===== config.mk =====
export PLATFORM = asap7
export DESIGN_NAME = perf_ctrl
export DESIGN_NICKNAME = d
export VERILOG_FILES = /design/src/rtl/perf_ctrl.sv
export SDC_FILE = /design/constraint.sdc
export NUM_CORES = 1
export LEC_CHECK = 0
export BUFFER_PORTS_ARGS = -buffer_cell BUFx2_ASAP7_75t_R
export CAP_MARGIN = 20
export CORE_ASPECT_RATIO = 0.6
export CORE_UTILIZATION = 50
export CORNER = BC
export CTS_CLUSTER_DIAMETER = 30
export DETAILED_ROUTE_END_ITERATION = 8
export HOLD_SLACK_MARGIN = 2.0
export PLACE_DENSITY = 0.89
export SYNTH_ARGS = -nofsm -noshare
export SYNTH_HDL_FRONTEND = slang
export SYNTH_SLANG_ARGS = --single-unit

===== constraint.sdc =====
# times in ps, capacitances in fF
create_clock -name clk_i -period 170 [get_ports clk_i]
set_input_delay 17 -clock clk_i [delete_from_list [all_inputs] [get_ports clk_i]]
set_output_delay 17 -clock clk_i [all_outputs]
set_load 3 [all_outputs]

===== src/rtl/perf_ctrl.sv =====
// Performance-counter bank controller: decodes commands into bank strobes and
// streams a snapshot of all counters out over an AXI-Stream style port.
module perf_ctrl #(
    parameter int unsigned CNT_W  = 16,
    parameter int unsigned CNT_N  = 10,
    parameter int unsigned MODE_W = 2
) (
    input  logic                     clk_i,
    input  logic                     reset_i,

    input  logic                     cmd_valid_i,
    output logic                     cmd_ready_o,
    input  logic [2:0]               cmd_op_i,
    input  logic [MODE_W-1:0]        cmd_mode_i,

    output logic                     cnt_we_o,
    output logic                     cnt_en_o,
    output logic                     cnt_clear_o,
    output logic                     cnt_save_o,
    output logic [MODE_W-1:0]        cnt_mode_o,
    input  logic [CNT_N*CNT_W-1:0]   cnt_val_i,
    input  logic [CNT_N-1:0]         ovf_i,

    output logic                     m_axis_tvalid_o,
    input  logic                     m_axis_tready_i,
    output logic                     m_axis_tlast_o,
    output logic [CNT_W-1:0]         m_axis_tdata_o,
    output logic                     m_axis_tuser_o,

    output logic                     busy_o,
    output logic                     err_o
);

    localparam int unsigned IDX_W = (CNT_N > 1) ? $clog2(CNT_N) : 1;

    localparam logic [2:0] ST_IDLE   = 3'd0;
    localparam logic [2:0] ST_ISSUE  = 3'd1;
    localparam logic [2:0] ST_SETTLE = 3'd2;
    localparam logic [2:0] ST_LOAD   = 3'd3;
    localparam logic [2:0] ST_STREAM = 3'd4;

    localparam logic [2:0] OP_NOP     = 3'd0;
    localparam logic [2:0] OP_START   = 3'd1;
    localparam logic [2:0] OP_STOP    = 3'd2;
    localparam logic [2:0] OP_CLEAR   = 3'd3;
    localparam logic [2:0] OP_SAVE    = 3'd4;
    localparam logic [2:0] OP_DUMP    = 3'd5;
    localparam logic [2:0] OP_SETMODE = 3'd6;
    localparam logic [2:0] OP_ILLEGAL = 3'd7;

    logic [2:0]        state_q, state_d;
    logic              ready_q;
    logic              en_q;
    logic [MODE_W-1:0] mode_q;
    logic              clear_q;
    logic              save_q;
    logic              dump_q;
    logic              err_q;
    logic [IDX_W-1:0]  idx_q;
    logic [CNT_W-1:0]  shadow_q [CNT_N];
    logic [CNT_N-1:0]  ovf_shadow_q;

    logic accept;
    logic beat;
    logic last_idx;
    logic strobe_op;

    assign accept    = cmd_valid_i & ready_q;
    assign beat      = (state_q == ST_STREAM) & m_axis_tready_i;
    assign last_idx  = (idx_q == IDX_W'(CNT_N - 1));
    assign strobe_op = (cmd_op_i != OP_NOP) && (cmd_op_i != OP_ILLEGAL);

    always_comb begin
        state_d = state_q;
        case (state_q)
            ST_IDLE:   if (accept && strobe_op) state_d = ST_ISSUE;
            ST_ISSUE:  state_d = dump_q ? ST_SETTLE : ST_IDLE;
            ST_SETTLE: state_d = ST_LOAD;
            ST_LOAD:   state_d = ST_STREAM;
            ST_STREAM: if (beat && last_idx) state_d = ST_IDLE;
            default:   state_d = ST_IDLE;
        endcase
    end

    always_ff @(posedge clk_i) begin
        if (reset_i) begin
            state_q      <= ST_IDLE;
            ready_q      <= 1'b0;
            en_q         <= 1'b0;
            mode_q       <= '0;
            clear_q      <= 1'b0;
            save_q       <= 1'b0;
            dump_q       <= 1'b0;
            err_q        <= 1'b0;
            idx_q        <= '0;
            ovf_shadow_q <= '0;
            for (int k = 0; k < CNT_N; k++) begin
                shadow_q[k] <= '0;
            end
        end else begin
            state_q <= state_d;
            // Ready only after a full cycle spent in IDLE, so each command
            // keeps the port closed for two cycles.
            ready_q <= (state_q == ST_IDLE) && (state_d == ST_IDLE);
            err_q   <= accept && (cmd_op_i == OP_ILLEGAL);

            if (accept) begin
                case (cmd_op_i)
                    OP_START:   en_q   <= 1'b1;
                    OP_STOP:    en_q   <= 1'b0;
                    OP_SETMODE: mode_q <= cmd_mode_i;
                    default:    ;
                endcase
                clear_q <= (cmd_op_i == OP_CLEAR);
                save_q  <= (cmd_op_i == OP_SAVE) || (cmd_op_i == OP_DUMP);
                dump_q  <= (cmd_op_i == OP_DUMP);
            end

            if (state_q == ST_LOAD) begin
                idx_q        <= '0;
                ovf_shadow_q <= ovf_i;
                for (int k = 0; k < CNT_N; k++) begin
                    shadow_q[k] <= cnt_val_i[k*CNT_W +: CNT_W];
                end
            end else if (beat) begin
                idx_q <= last_idx ? '0 : idx_q + IDX_W'(1);
            end
        end
    end

    assign cmd_ready_o     = ready_q;
    assign cnt_we_o        = (state_q == ST_ISSUE);
    assign cnt_clear_o     = (state_q == ST_ISSUE) & clear_q;
    assign cnt_save_o      = (state_q == ST_ISSUE) & save_q;
    assign cnt_en_o        = en_q;
    assign cnt_mode_o      = mode_q;

    assign m_axis_tvalid_o = (state_q == ST_STREAM);
    assign m_axis_tlast_o  = (state_q == ST_STREAM) & last_idx;
    assign m_axis_tdata_o  = shadow_q[idx_q];
    assign m_axis_tuser_o  = ovf_shadow_q[idx_q];

    assign busy_o          = (state_q != ST_IDLE);
    assign err_o           = err_q;

endmodule


==> results by group, run 1 <==
Global routing
  • Number of global-route vias before repair: 9850
  • GRT Resource Usage Total: 13.0%
  • GR Overflow Total: 0
  • First-pass GRT wire length: 5240 microns
  • Largest net degree at the start of global routing: 46

Synth
  • Mapped Nets: 1103
  • Synth unique cells: 32
  • Post-synth top cells: 192 x INVx1, 189 x DFFHQNx1, 145 x AO22x2
  • Synthesized area: 126 sq um
  • Synth Warn #: 7
  • Yosys reg bits: 189
  • Most frequent cell after synthesis: INVx1
  • Syn Area/Cell: 0.136 sq um
  • Seq/Total Area, Yosys: 43.8%
  • Syn Inst Count: 924
  • Most common flop cell mapped by yosys: DFFHQNx1
  • Top post-synthesis cells by area: DFFHQNx1 44%, AO22x2 17%, INVx1 6.7%
  • Top-area cell type share of the netlist area: 43.8%
  • Top cell type by total area after synthesis: DFFHQNx1
  • Async SR Flop Fraction: 0%

Floorplan
  • Std-Cell Rows: 45
  • Die W: 22.5 microns
  • Die span in y: 14.3 microns
  • I/O pin count: 207
  • Initial Util: 50.7%
  • Core area: 248 sq um
  • Die area: 321 sq um

STA
  • Final worst setup slack: -106 ps
  • # setup viols final: 188
  • Final TNS setup: -2969 ps
  • Rel. slew slack: 83.3%
  • Final worst-path cycle share: 162%
  • Max-slew violation total from the final report: 0
  • Endpoints failing hold: 73
  • RSZ-0062 raised after global routing: true
  • Least-Margin Pin Slew: 53.5 ps
  • Clock skew: 6.30 ps
  • Hold slack: -14.6 ps
  • Fmax: 3620 MHz
  • Fin crit period: 276 ps

Cells and area
  • Non-filler instance count after layout: 1851
  • Layout Nets: 1928
  • Final Instance Area: 201 sq um
  • N_diodes: 0
  • Finished Core Util: 81.0%
  • Layout Area Growth over Synthesis: 59.7%
  • Share of layout cells above drive strength 1: 66.4%

Drt
  • Via/cell ratio: 7.19
  • Pre-Repair DR Iteration Count: 5
  • Wirelength, routed: 4880 microns
  • Average wire per standard cell: 2.64 microns
  • M2 WL: 1500 microns
  • Detail Route Antenna Nets: 0
  • Post-route DRC: 0
  • Detailed Route Iter0 Violations: 319
  • Via count: 13.3k
  • M3 Routed Length: 2330 microns
  • M4 routed WL: 794 microns

Power
  • Total power draw: 3880 uW
  • Net Sw Frac: 21.9%
  • Leak pwr: 0.147 uW
  • Combinational share of power: 13.3%
  • P_int: 3030 uW
  • Share of power burned in the clock network: 43.4%
  • Psw: 848 uW
  • VDD IR max: 0.0101 V
  • Sequential power share: 43.3%
  • Cell Pwr Density: 19300 nW/um^2

Clock network
  • CTS tree: built
  • CTS Root Cell: BUFx4
  • Worst skew pair latency: 66 ps
  • Clock tree sinks: 189
  • Reg clk slew, reported paths: 14 ps
  • Inserted Clock Buffers: 17
  • CTS H-tree depth: 4
  • Clk buf depth: 2

Worst setup path
  • Worst setup path end: m_axis_tdata_o[14]
  • CP Data Arrival Time: 259 ps
  • Critical Path End Type: primary output
  • Worst setup path class: register to primary output
  • CP Data Required Time: 153 ps
  • R2r startpoint: idx_q[0]$_SDFFE_PP0P_
  • Cells on worst reg2reg path: 7
  • Reg2reg setup slack: -16 ps
  • Max FO, Critical Path: 25
  • CP Launch Type: register

Run status
  • Outcome: finished with violations
  • Failing checks: hold timing, setup timing

Placed design
  • Post-DP HPWL: 2460 microns
  • IO Port Bufs: 206
  • Post-DP Area: 140 sq um
  • Placed Cells: 1194
  • RD Place Congestion: 0.652

Flow run
  • Max-cap violations: 0

Worst hold path
  • Worst min path class: input pin to register
-- cell type report --
| class | count | area, sq um |
|---|---|---|
| well taps | 90 | 2.62 |
| inverters | 195 | 8.66 |
| multi-input cells | 476 | 54.4 |
| fillers | 792 | 47.1 |
| repair buffers | 870 | 73.7 |
| clock inverters | 3 | 0.306 |
| clock buffers | 28 | 6.04 |
| flip-flops and latches | 189 | 55.1 |
-- flip-flops by register name, indices dropped and copies added (netlist names), named ones only --
| name | cells |
|---|---|
| idx_q | 4 |
| clear_q | 1 |
| cnt_en_o | 1 |
| cmd_ready_o | 1 |
| shadow_q | 160 |
| ovf_shadow_q | 10 |
| save_q | 1 |
| err_o | 1 |
| state_q | 3 |
| dump_q | 1 |
| cnt_mode_o | 2 |
-- what timing repair did --
item / CTS / global route
hold buffers: 248 / 310
setup buffers: 5 / 23
pin swaps: 5 / 19
setup endpoints to repair: 23 / 162
cloned: 1 / 40
hold endpoints to repair: 187 / 185
resized for setup: 14 / 169
-- logic make-up (layout without fill, tap and decap cells) --
logic type | count (synthesis) | count (layout) | share of synthesized area [%]
compound gates | 306 | 306 | 30.8
xor+xnor | 1 | 1 | 0.128
flops | 189 | 189 | 43.8
simple gates | 165 | 169 | 11.8
buf+inv | 263 | 1096 | 13.5
-- through the flow --
| step | hold slack, ps | setup WS [ps] |
|---|---|---|
| after CTS | -36.4 | -97.0 |
| after floorplan | 19.5 | 0.345 |
| after detailed placement | 31.2 | -28.0 |
| after global placement | 31.2 | -27.1 |
| final | -14.6 | -106 |
| after global routing | -18.2 | -114 |
-- power groups by stage --
stage	Sequential (uW)	Combinational [uW]	Clock [uW]
after floorplan	1740	65.1	0
after global placement	1740	163	0
after detailed placement	1740	163	0
after CTS	1680	289	1650
after global routing	1680	528	1720
final	1680	516	1690
-- layout by cell type (no fill, tap or decap), drive strengths merged, types with 2 or more instances in the layout --
| cell type | netlist | routed |
|---|---|---|
| AND4 | 2 | 2 |
| OR3 | 23 | 23 |
| DFFHQN | 189 | 189 |
| AO22 | 170 | 170 |
| AOI21 | 2 | 2 |
| OR4 | 4 | 4 |
| NAND2 | 74 | 74 |
| AO21 | 37 | 37 |
| AND2 | 22 | 26 |
| BUF | 68 | 898 |
| AO32 | 17 | 17 |
| AND3 | 8 | 8 |
| OA21 | 41 | 41 |
| INV | 195 | 198 |
| OA211 | 36 | 36 |
| OR5 | 2 | 2 |
| NOR2 | 26 | 26 |
| OR2 | 3 | 3 |
-- metal layers --
metal	vias up	track usage (%)	part of all wire (%)
M7	-	0	0.020
M6	2	0	0.020
M5	6	4.53	5.2
M2	6833	31.1	31
M4	259	6.06	16
M3	1436	22.7	48
M1	4775	-	-
-- worst max-delay path, stage by stage, from the launching register on --
cell	delay [ps]
DFFHQNx3	54
BUFx6f	19
BUFx12f	14
OA21x2	27
OA21x2	18
AO32x1	27
BUFx2	20
-- worst min path at each step --
| stage | start | endpoint | slack [ps] | depth (start not counted) |
|---|---|---|---|---|
| 2_1_floorplan | ovf_i[0] | ovf_shadow_q[0]$_SDFFE_PP0P_ | 19 | 1 |
| 3_3_place_gp | ovf_i[4] | ovf_shadow_q[4]$_SDFFE_PP0P_ | 31 | 2 |
| 3_5_place_dp | cnt_val_i[16] | shadow_q[1][0]$_SDFFCE_PN0P_ | 31 | 2 |
| 4_1_cts | cnt_val_i[47] | shadow_q[2][15]$_SDFFCE_PN0P_ | -36 | 2 |
| 5_1_grt | cnt_val_i[120] | shadow_q[7][8]$_SDFFCE_PN0P_ | -18 | 4 |
| 6_report | cnt_val_i[96] | shadow_q[6][0]$_SDFFCE_PN0P_ | -15 | 4 |
Note: power is estimated with default switching activity, not from simulation.
==> run 2: changes to the inputs <==
--- a/config.mk
+++ b/config.mk
@@ -5,13 +5,12 @@
 export SDC_FILE = /design/constraint.sdc
 export NUM_CORES = 1
 export LEC_CHECK = 0
-export BUFFER_PORTS_ARGS = -buffer_cell BUFx2_ASAP7_75t_R
 export CAP_MARGIN = 20
 export CORE_ASPECT_RATIO = 0.6
-export CORE_UTILIZATION = 50
+export CORE_UTILIZATION = 57
 export CORNER = BC
-export CTS_CLUSTER_DIAMETER = 30
 export DETAILED_ROUTE_END_ITERATION = 8
+export DONT_BUFFER_PORTS = 1
 export HOLD_SLACK_MARGIN = 2.0
 export PLACE_DENSITY = 0.89
 export SYNTH_ARGS = -nofsm -noshare
==> run 2 against run 1 <==
Net effect: the flow still finishes with violations (hold timing, setup timing); flip-flop and latch count unchanged; maximum frequency up 2.3%; non-clock buffer count down 292; routed wire length down 8.3%; first-iteration DRC count down 4.1%; largest cell class is now flip-flops and latches.
==> results by group, run 2 (synthesis results as in run 1) <==
Run status
  • Outcome: finished with violations
  • Failing checks: hold timing, setup timing

STA
  • Final worst setup slack: -99.8 ps
  • Final TNS setup: -3550 ps
  • # setup viols final: 193
  • RSZ-0062 raised after global routing: true
  • Endpoints failing hold: 174
  • Fin crit period: 270 ps
  • Least-Margin Pin Slew: 51.6 ps
  • Clock skew: 5.10 ps
  • Rel. slew slack: 83.9%
  • Final worst-path cycle share: 159%
  • Fmax: 3710 MHz
  • Max-slew violation total from the final report: 0
  • Hold slack: -37.0 ps

Power
  • VDD IR max: 0.0111 V
  • Cell Pwr Density: 21000 nW/um^2
  • Leak pwr: 0.135 uW

Floorplan
  • Die W: 21.2 microns
  • Std-Cell Rows: 42
  • Initial Util: 58.0%
  • I/O pin count: 207
  • Die span in y: 13.5 microns
  • Die area: 286 sq um
  • Core area: 217 sq um

Worst setup path
  • Max FO, Critical Path: 19
  • CP Launch Type: register
  • Worst setup path class: register to primary output
  • Critical Path End Type: primary output
  • CP Data Arrival Time: 253 ps
  • Cells on worst reg2reg path: 7
  • CP Data Required Time: 153 ps

Cells and area
  • Most common cell after layout, fill and taps aside: BUFx2
  • Commonest cells after routing, fill and taps aside: 469 x BUFx2, 188 x INVx1, 186 x DFFHQNx1
  • Layout Area Growth over Synthesis: 43.9%
  • Layout Nets: 1633
  • N_diodes: 0
  • Reg with most FFs: shadow_q
  • Finished Core Util: 83.5%
  • Top flop regs: shadow_q: 160 flops, ovf_shadow_q: 10 flops, idx_q: 4 flops
  • Share of layout cells above drive strength 1: 60.5%
  • Largest register FFs: 160

Drt
  • Detailed Route Iter0 Violations: 306
  • Detail Route Antenna Nets: 0
  • Average wire per standard cell: 2.89 microns
  • Via/cell ratio: 7.66
  • Post-route DRC: 0
  • Pre-Repair DR Iteration Count: 4
  • Via count: 11.9k
  • Wirelength, routed: 4480 microns

Global routing
  • First-pass GRT wire length: 4830 microns
  • GRT Resource Usage Total: 13.7%
  • Number of global-route vias before repair: 8641
  • Largest net degree at the start of global routing: 38
  • GR Overflow Total: 0

Placed design
  • IO Port Bufs: 0
  • RD Place Congestion: 0.628
  • Post-DP HPWL: 2320 microns

Flow run
  • Max-cap violations: 0

Clock network
  • Clock tree sinks: 189
  • CTS H-tree depth: 4
  • Inserted Clock Buffers: 17
  • Clk buf depth: 2
  • CTS tree: built
  • Worst skew pair latency: 66 ps
  • Reg clk slew, reported paths: 17 ps
  • CTS Root Cell: BUFx4

Worst hold path
  • Hold-critical path depth: 2
  • Worst min path class: input pin to register
## run 2: changes by cell type in the layout (fill, tap and decap cells not counted), moves of 3 or more
cell / delta
AO32x1: -3
BUFx3: -15
INVx2: +3
NOR2x2: +4
AND2x4: -3
NOR2x1: -3
BUFx6f: -9
BUFx12f: +10
BUFx2: -279
AO32x2: +3
## run 2: through the flow
step	area (sq um)	std cells	total power (uW)	hold slack, ps	worst slack, ps
after global routing	181	1551	3830	-39.6	-103
after detailed placement	124	980	1790	12.9	-23.1
after CTS	148	1226	3560	-39.2	-88.1
after floorplan	126	924	1800	19.5	0.345
final	181	1551	3790	-37.0	-99.8
after global placement	124	980	1790	12.7	-20.0
## run 2: power by group
part           internal, uW  switching [uW]  total (uW)
registers              1680            3.14        1680
logic                   239             133         373
clock network          1040             700        1740
## run 2: worst max-delay path, cell delays in order, from the launching register on
cell      delay [ps]
DFFHQNx3          55
BUFx6f            18
BUFx12f           15
NAND2x1            9
OA211x2           28
OR3x1             24
AO32x2            31
## run 2: final timing paths
| check | start | endpoint | slack (ps) |
|---|---|---|---|
| hold / removal | cnt_val_i[46] | shadow_q[2][14]$_SDFFCE_PN0P_ | -37 |
| setup / recovery | register | m_axis_tdata_o[6] | -100 |
| setup reg to reg | state_q[1]$_SDFF_PP0_ | shadow_q[3][9]$_SDFFCE_PN0P_ | -22 |
| hold reg to reg | shadow_q[3][10]$_SDFFCE_PN0P_ | shadow_q[3][10]$_SDFFCE_PN0P_ | 46 |
## run 2: layout make-up
cell class	instances	area (sq um)
Timing Repair Buffer	578	53.3
Inverter	195	8.63
Clock buffer	27	6.08
Multi-Input combinational cell	473	54.5
Tap cell	84	2.45
Clock inverter	5	0.758
Sequential cell	189	55.2
Fill cell	711	35.9
## run 2: repair_timing
item,4_1_cts,5_1_grt
setup buffers,7,28
endpoints found under the hold margin,188,174
endpoints found under the setup margin,23,157
hold buffers,206,260
cloned,1,40
pin swaps,13,24
gates resized for setup,25,168
## run 2: metal layers
metal / vias to the layer above / wire, microns / GRT usage (%)
M1: 4183 / - / -
M2: 6128 / 1370 / 32.3
M3: 1345 / 2150 / 23.9
M4: 217 / 739 / 6.88
M5: 4 / 206 / 4.56
M6: 2 / 9 / 0
M7: - / 3 / 0
==> run 3: changes to the inputs <==
--- a/config.mk
+++ b/config.mk
@@ -13,6 +13,7 @@
 export DONT_BUFFER_PORTS = 1
 export HOLD_SLACK_MARGIN = 2.0
 export PLACE_DENSITY = 0.89
+export RECOVER_POWER = 100
 export SYNTH_ARGS = -nofsm -noshare
 export SYNTH_HDL_FRONTEND = slang
 export SYNTH_SLANG_ARGS = --single-unit
==> run 3 against run 2 <==
Net effect: the flow still finishes with violations (hold timing, setup timing); register-to-register slack lost 5 ps; combinational power barely moved; worst hold slack barely moved; critical path type unchanged; largest power group unchanged.
==> results by group, run 3 (synthesis results as in run 1) <==
Worst hold path
  • Hold_sp: cnt_val_i[46]
  • Worst min path class: input pin to register

Clock network
  • Clock tree sinks: 189
  • Reg clk slew, reported paths: 17 ps
  • Inserted Clock Buffers: 17
  • Clk buf depth: 2
  • Worst skew pair latency: 66 ps
  • CTS tree: built
  • CTS Root Cell: BUFx4
  • CTS H-tree depth: 4

Cells and area
  • N_diodes: 0
  • Area taken by multi-input logic gates: 54.5 sq um
  • Top flop regs: shadow_q: 160 flops, ovf_shadow_q: 10 flops, idx_q: 4 flops
  • Layout Area Growth over Synthesis: 43.8%
  • Most common cell after layout, fill and taps aside: BUFx2
  • Layout Nets: 1633
  • Largest register FFs: 160
  • Share of layout cells above drive strength 1: 60.4%
  • Reg with most FFs: shadow_q
  • Finished Core Util: 83.4%
  • Commonest cells after routing, fill and taps aside: 469 x BUFx2, 188 x INVx1, 187 x DFFHQNx1
  • FF+latch area: 55.2 sq um
  • Fill count: 713

Floorplan
  • I/O pin count: 207
  • Die area: 286 sq um
  • Core area: 217 sq um
  • Die W: 21.2 microns
  • Die span in y: 13.5 microns
  • Std-Cell Rows: 42
  • Initial Util: 58.0%

Drt
  • Wirelength, routed: 4480 microns
  • Detailed Route Iter0 Violations: 306
  • Post-route DRC: 0
  • Via/cell ratio: 7.68
  • Detail Route Antenna Nets: 0
  • Via count: 11.9k
  • Average wire per standard cell: 2.89 microns
  • Pre-Repair DR Iteration Count: 7

STA
  • Clock skew: 5.10 ps
  • RSZ-0062 raised after global routing: true
  • Rel. slew slack: 83.4%
  • Final worst setup slack: -99.8 ps
  • Fin crit period: 270 ps
  • Final worst-path cycle share: 159%
  • Hold slack: -37.0 ps
  • # setup viols final: 198
  • Max-slew violation total from the final report: 0
  • Least-Margin Pin Slew: 53.0 ps
  • Endpoints failing hold: 174
  • Fmax: 3710 MHz

Worst setup path
  • Bufs and invs on worst path: 2
  • Worst setup path class: register to primary output
  • Slowest cell on crit path: DFFHQNx3
  • Max FO, Critical Path: 19
  • Top delay family on crit path: compound AO/OA/AOI/OAI gates
  • CP Launch Type: register
  • CP cell instances: BUFx6f, BUFx12f, NAND2x1, OA211x2, OR3x1, AO32x2
  • CP Data Arrival Time: 253 ps
  • R2r startpoint: state_q[1]$_SDFF_PP0_
  • Critical Path End Type: primary output
  • CP Data Required Time: 153 ps
  • Largest stage delay on the critical path: 55 ps

Power
  • Leak pwr: 0.135 uW
  • Cell Pwr Density: 21000 nW/um^2
  • VDD IR max: 0.0110 V

Global routing
  • GRT Resource Usage Total: 13.7%
  • Largest net degree at the start of global routing: 38
  • First-pass GRT wire length: 4830 microns
  • Number of global-route vias before repair: 8641
  • GR Overflow Total: 0

Run status
  • Failing checks: hold timing, setup timing
  • Outcome: finished with violations

Placed design
  • Post-DP HPWL: 2320 microns
  • Worst slack, placed: -23.1 ps
  • IO Port Bufs: 0
  • RD Place Congestion: 0.628

Flow run
  • Max-cap violations: 0
==> run 3: cell types whose count changed in the layout (fill, tap and decap cells not counted) <==
cell      delta
DFFHQNx1     +1
DFFHQNx2     -1
OR3x1        +1
OR3x2        -1
==> run 3: path summary, 6_finish.rpt <==
check	to	slack, ps	cells past startpoint
max reg2reg	shadow_q[0][8]$_SDFFCE_PN0P_	-27	6
min	shadow_q[2][14]$_SDFFCE_PN0P_	-37	2
max	m_axis_tdata_o[6]	-100	6
min reg2reg	shadow_q[3][10]$_SDFFCE_PN0P_	46	2
==> run 3: metrics by stage <==
step / total power (uW) / TNS, ps / area, sq um / std cells / hold WS, ps
final: 3790 / -4689 / 181 / 1551 / -37.0
after global routing: 3830 / -5117 / 181 / 1551 / -39.6
after CTS: 3560 / -1533 / 148 / 1226 / -39.2
after detailed placement: 1790 / -293 / 124 / 980 / 12.9
after global placement: 1790 / -259 / 124 / 980 / 12.7
after floorplan: 1800 / 0 / 126 / 924 / 19.5
==> run 3: report_power, final <==
group          switching (uW)  total [uW]  leakage [uW]  internal, uW
clock network             699        1740       0.00635          1040
registers                3.13        1680        0.0313          1680
logic                     134         373        0.0973           239
==> run 3: routing by layer <==
metal	wire length [microns]	up-vias	global-route usage, %
M2	1370	6135	32.3
M5	205	4	4.56
M1	-	4183	-
M3	2150	1374	23.9
M4	742	214	6.88
M7	3	-	0
M6	9	2	0
==> run 3: area by class of cell <==
cell class	count	area share, %
Sequential cell	189	30.5
Clock buffer	27	3.36
Timing Repair Buffer	578	29.5
Tap cell	84	1.35
Multi-Input combinational cell	473	30.1
Inverter	195	4.77
Clock inverter	5	0.419
==> run 3: repair_timing <==
action | CTS | global route
setup endpoints to repair | 23 | 157
gates cloned | 1 | 40
gates resized for setup | 25 | 168
hold buffers | 206 | 260
hold endpoints to repair | 188 | 174
pin swaps | 13 | 24
setup buffers | 7 | 28
==> run 3: worst register-to-register path, stage by stage (launching register included) <==
cell and delay [ps]:
DFFHQNx1 57, OR3x1 40, AND2x4 29, BUFx12f 20
BUFx3 17, BUFx3 13, AO22x1 18
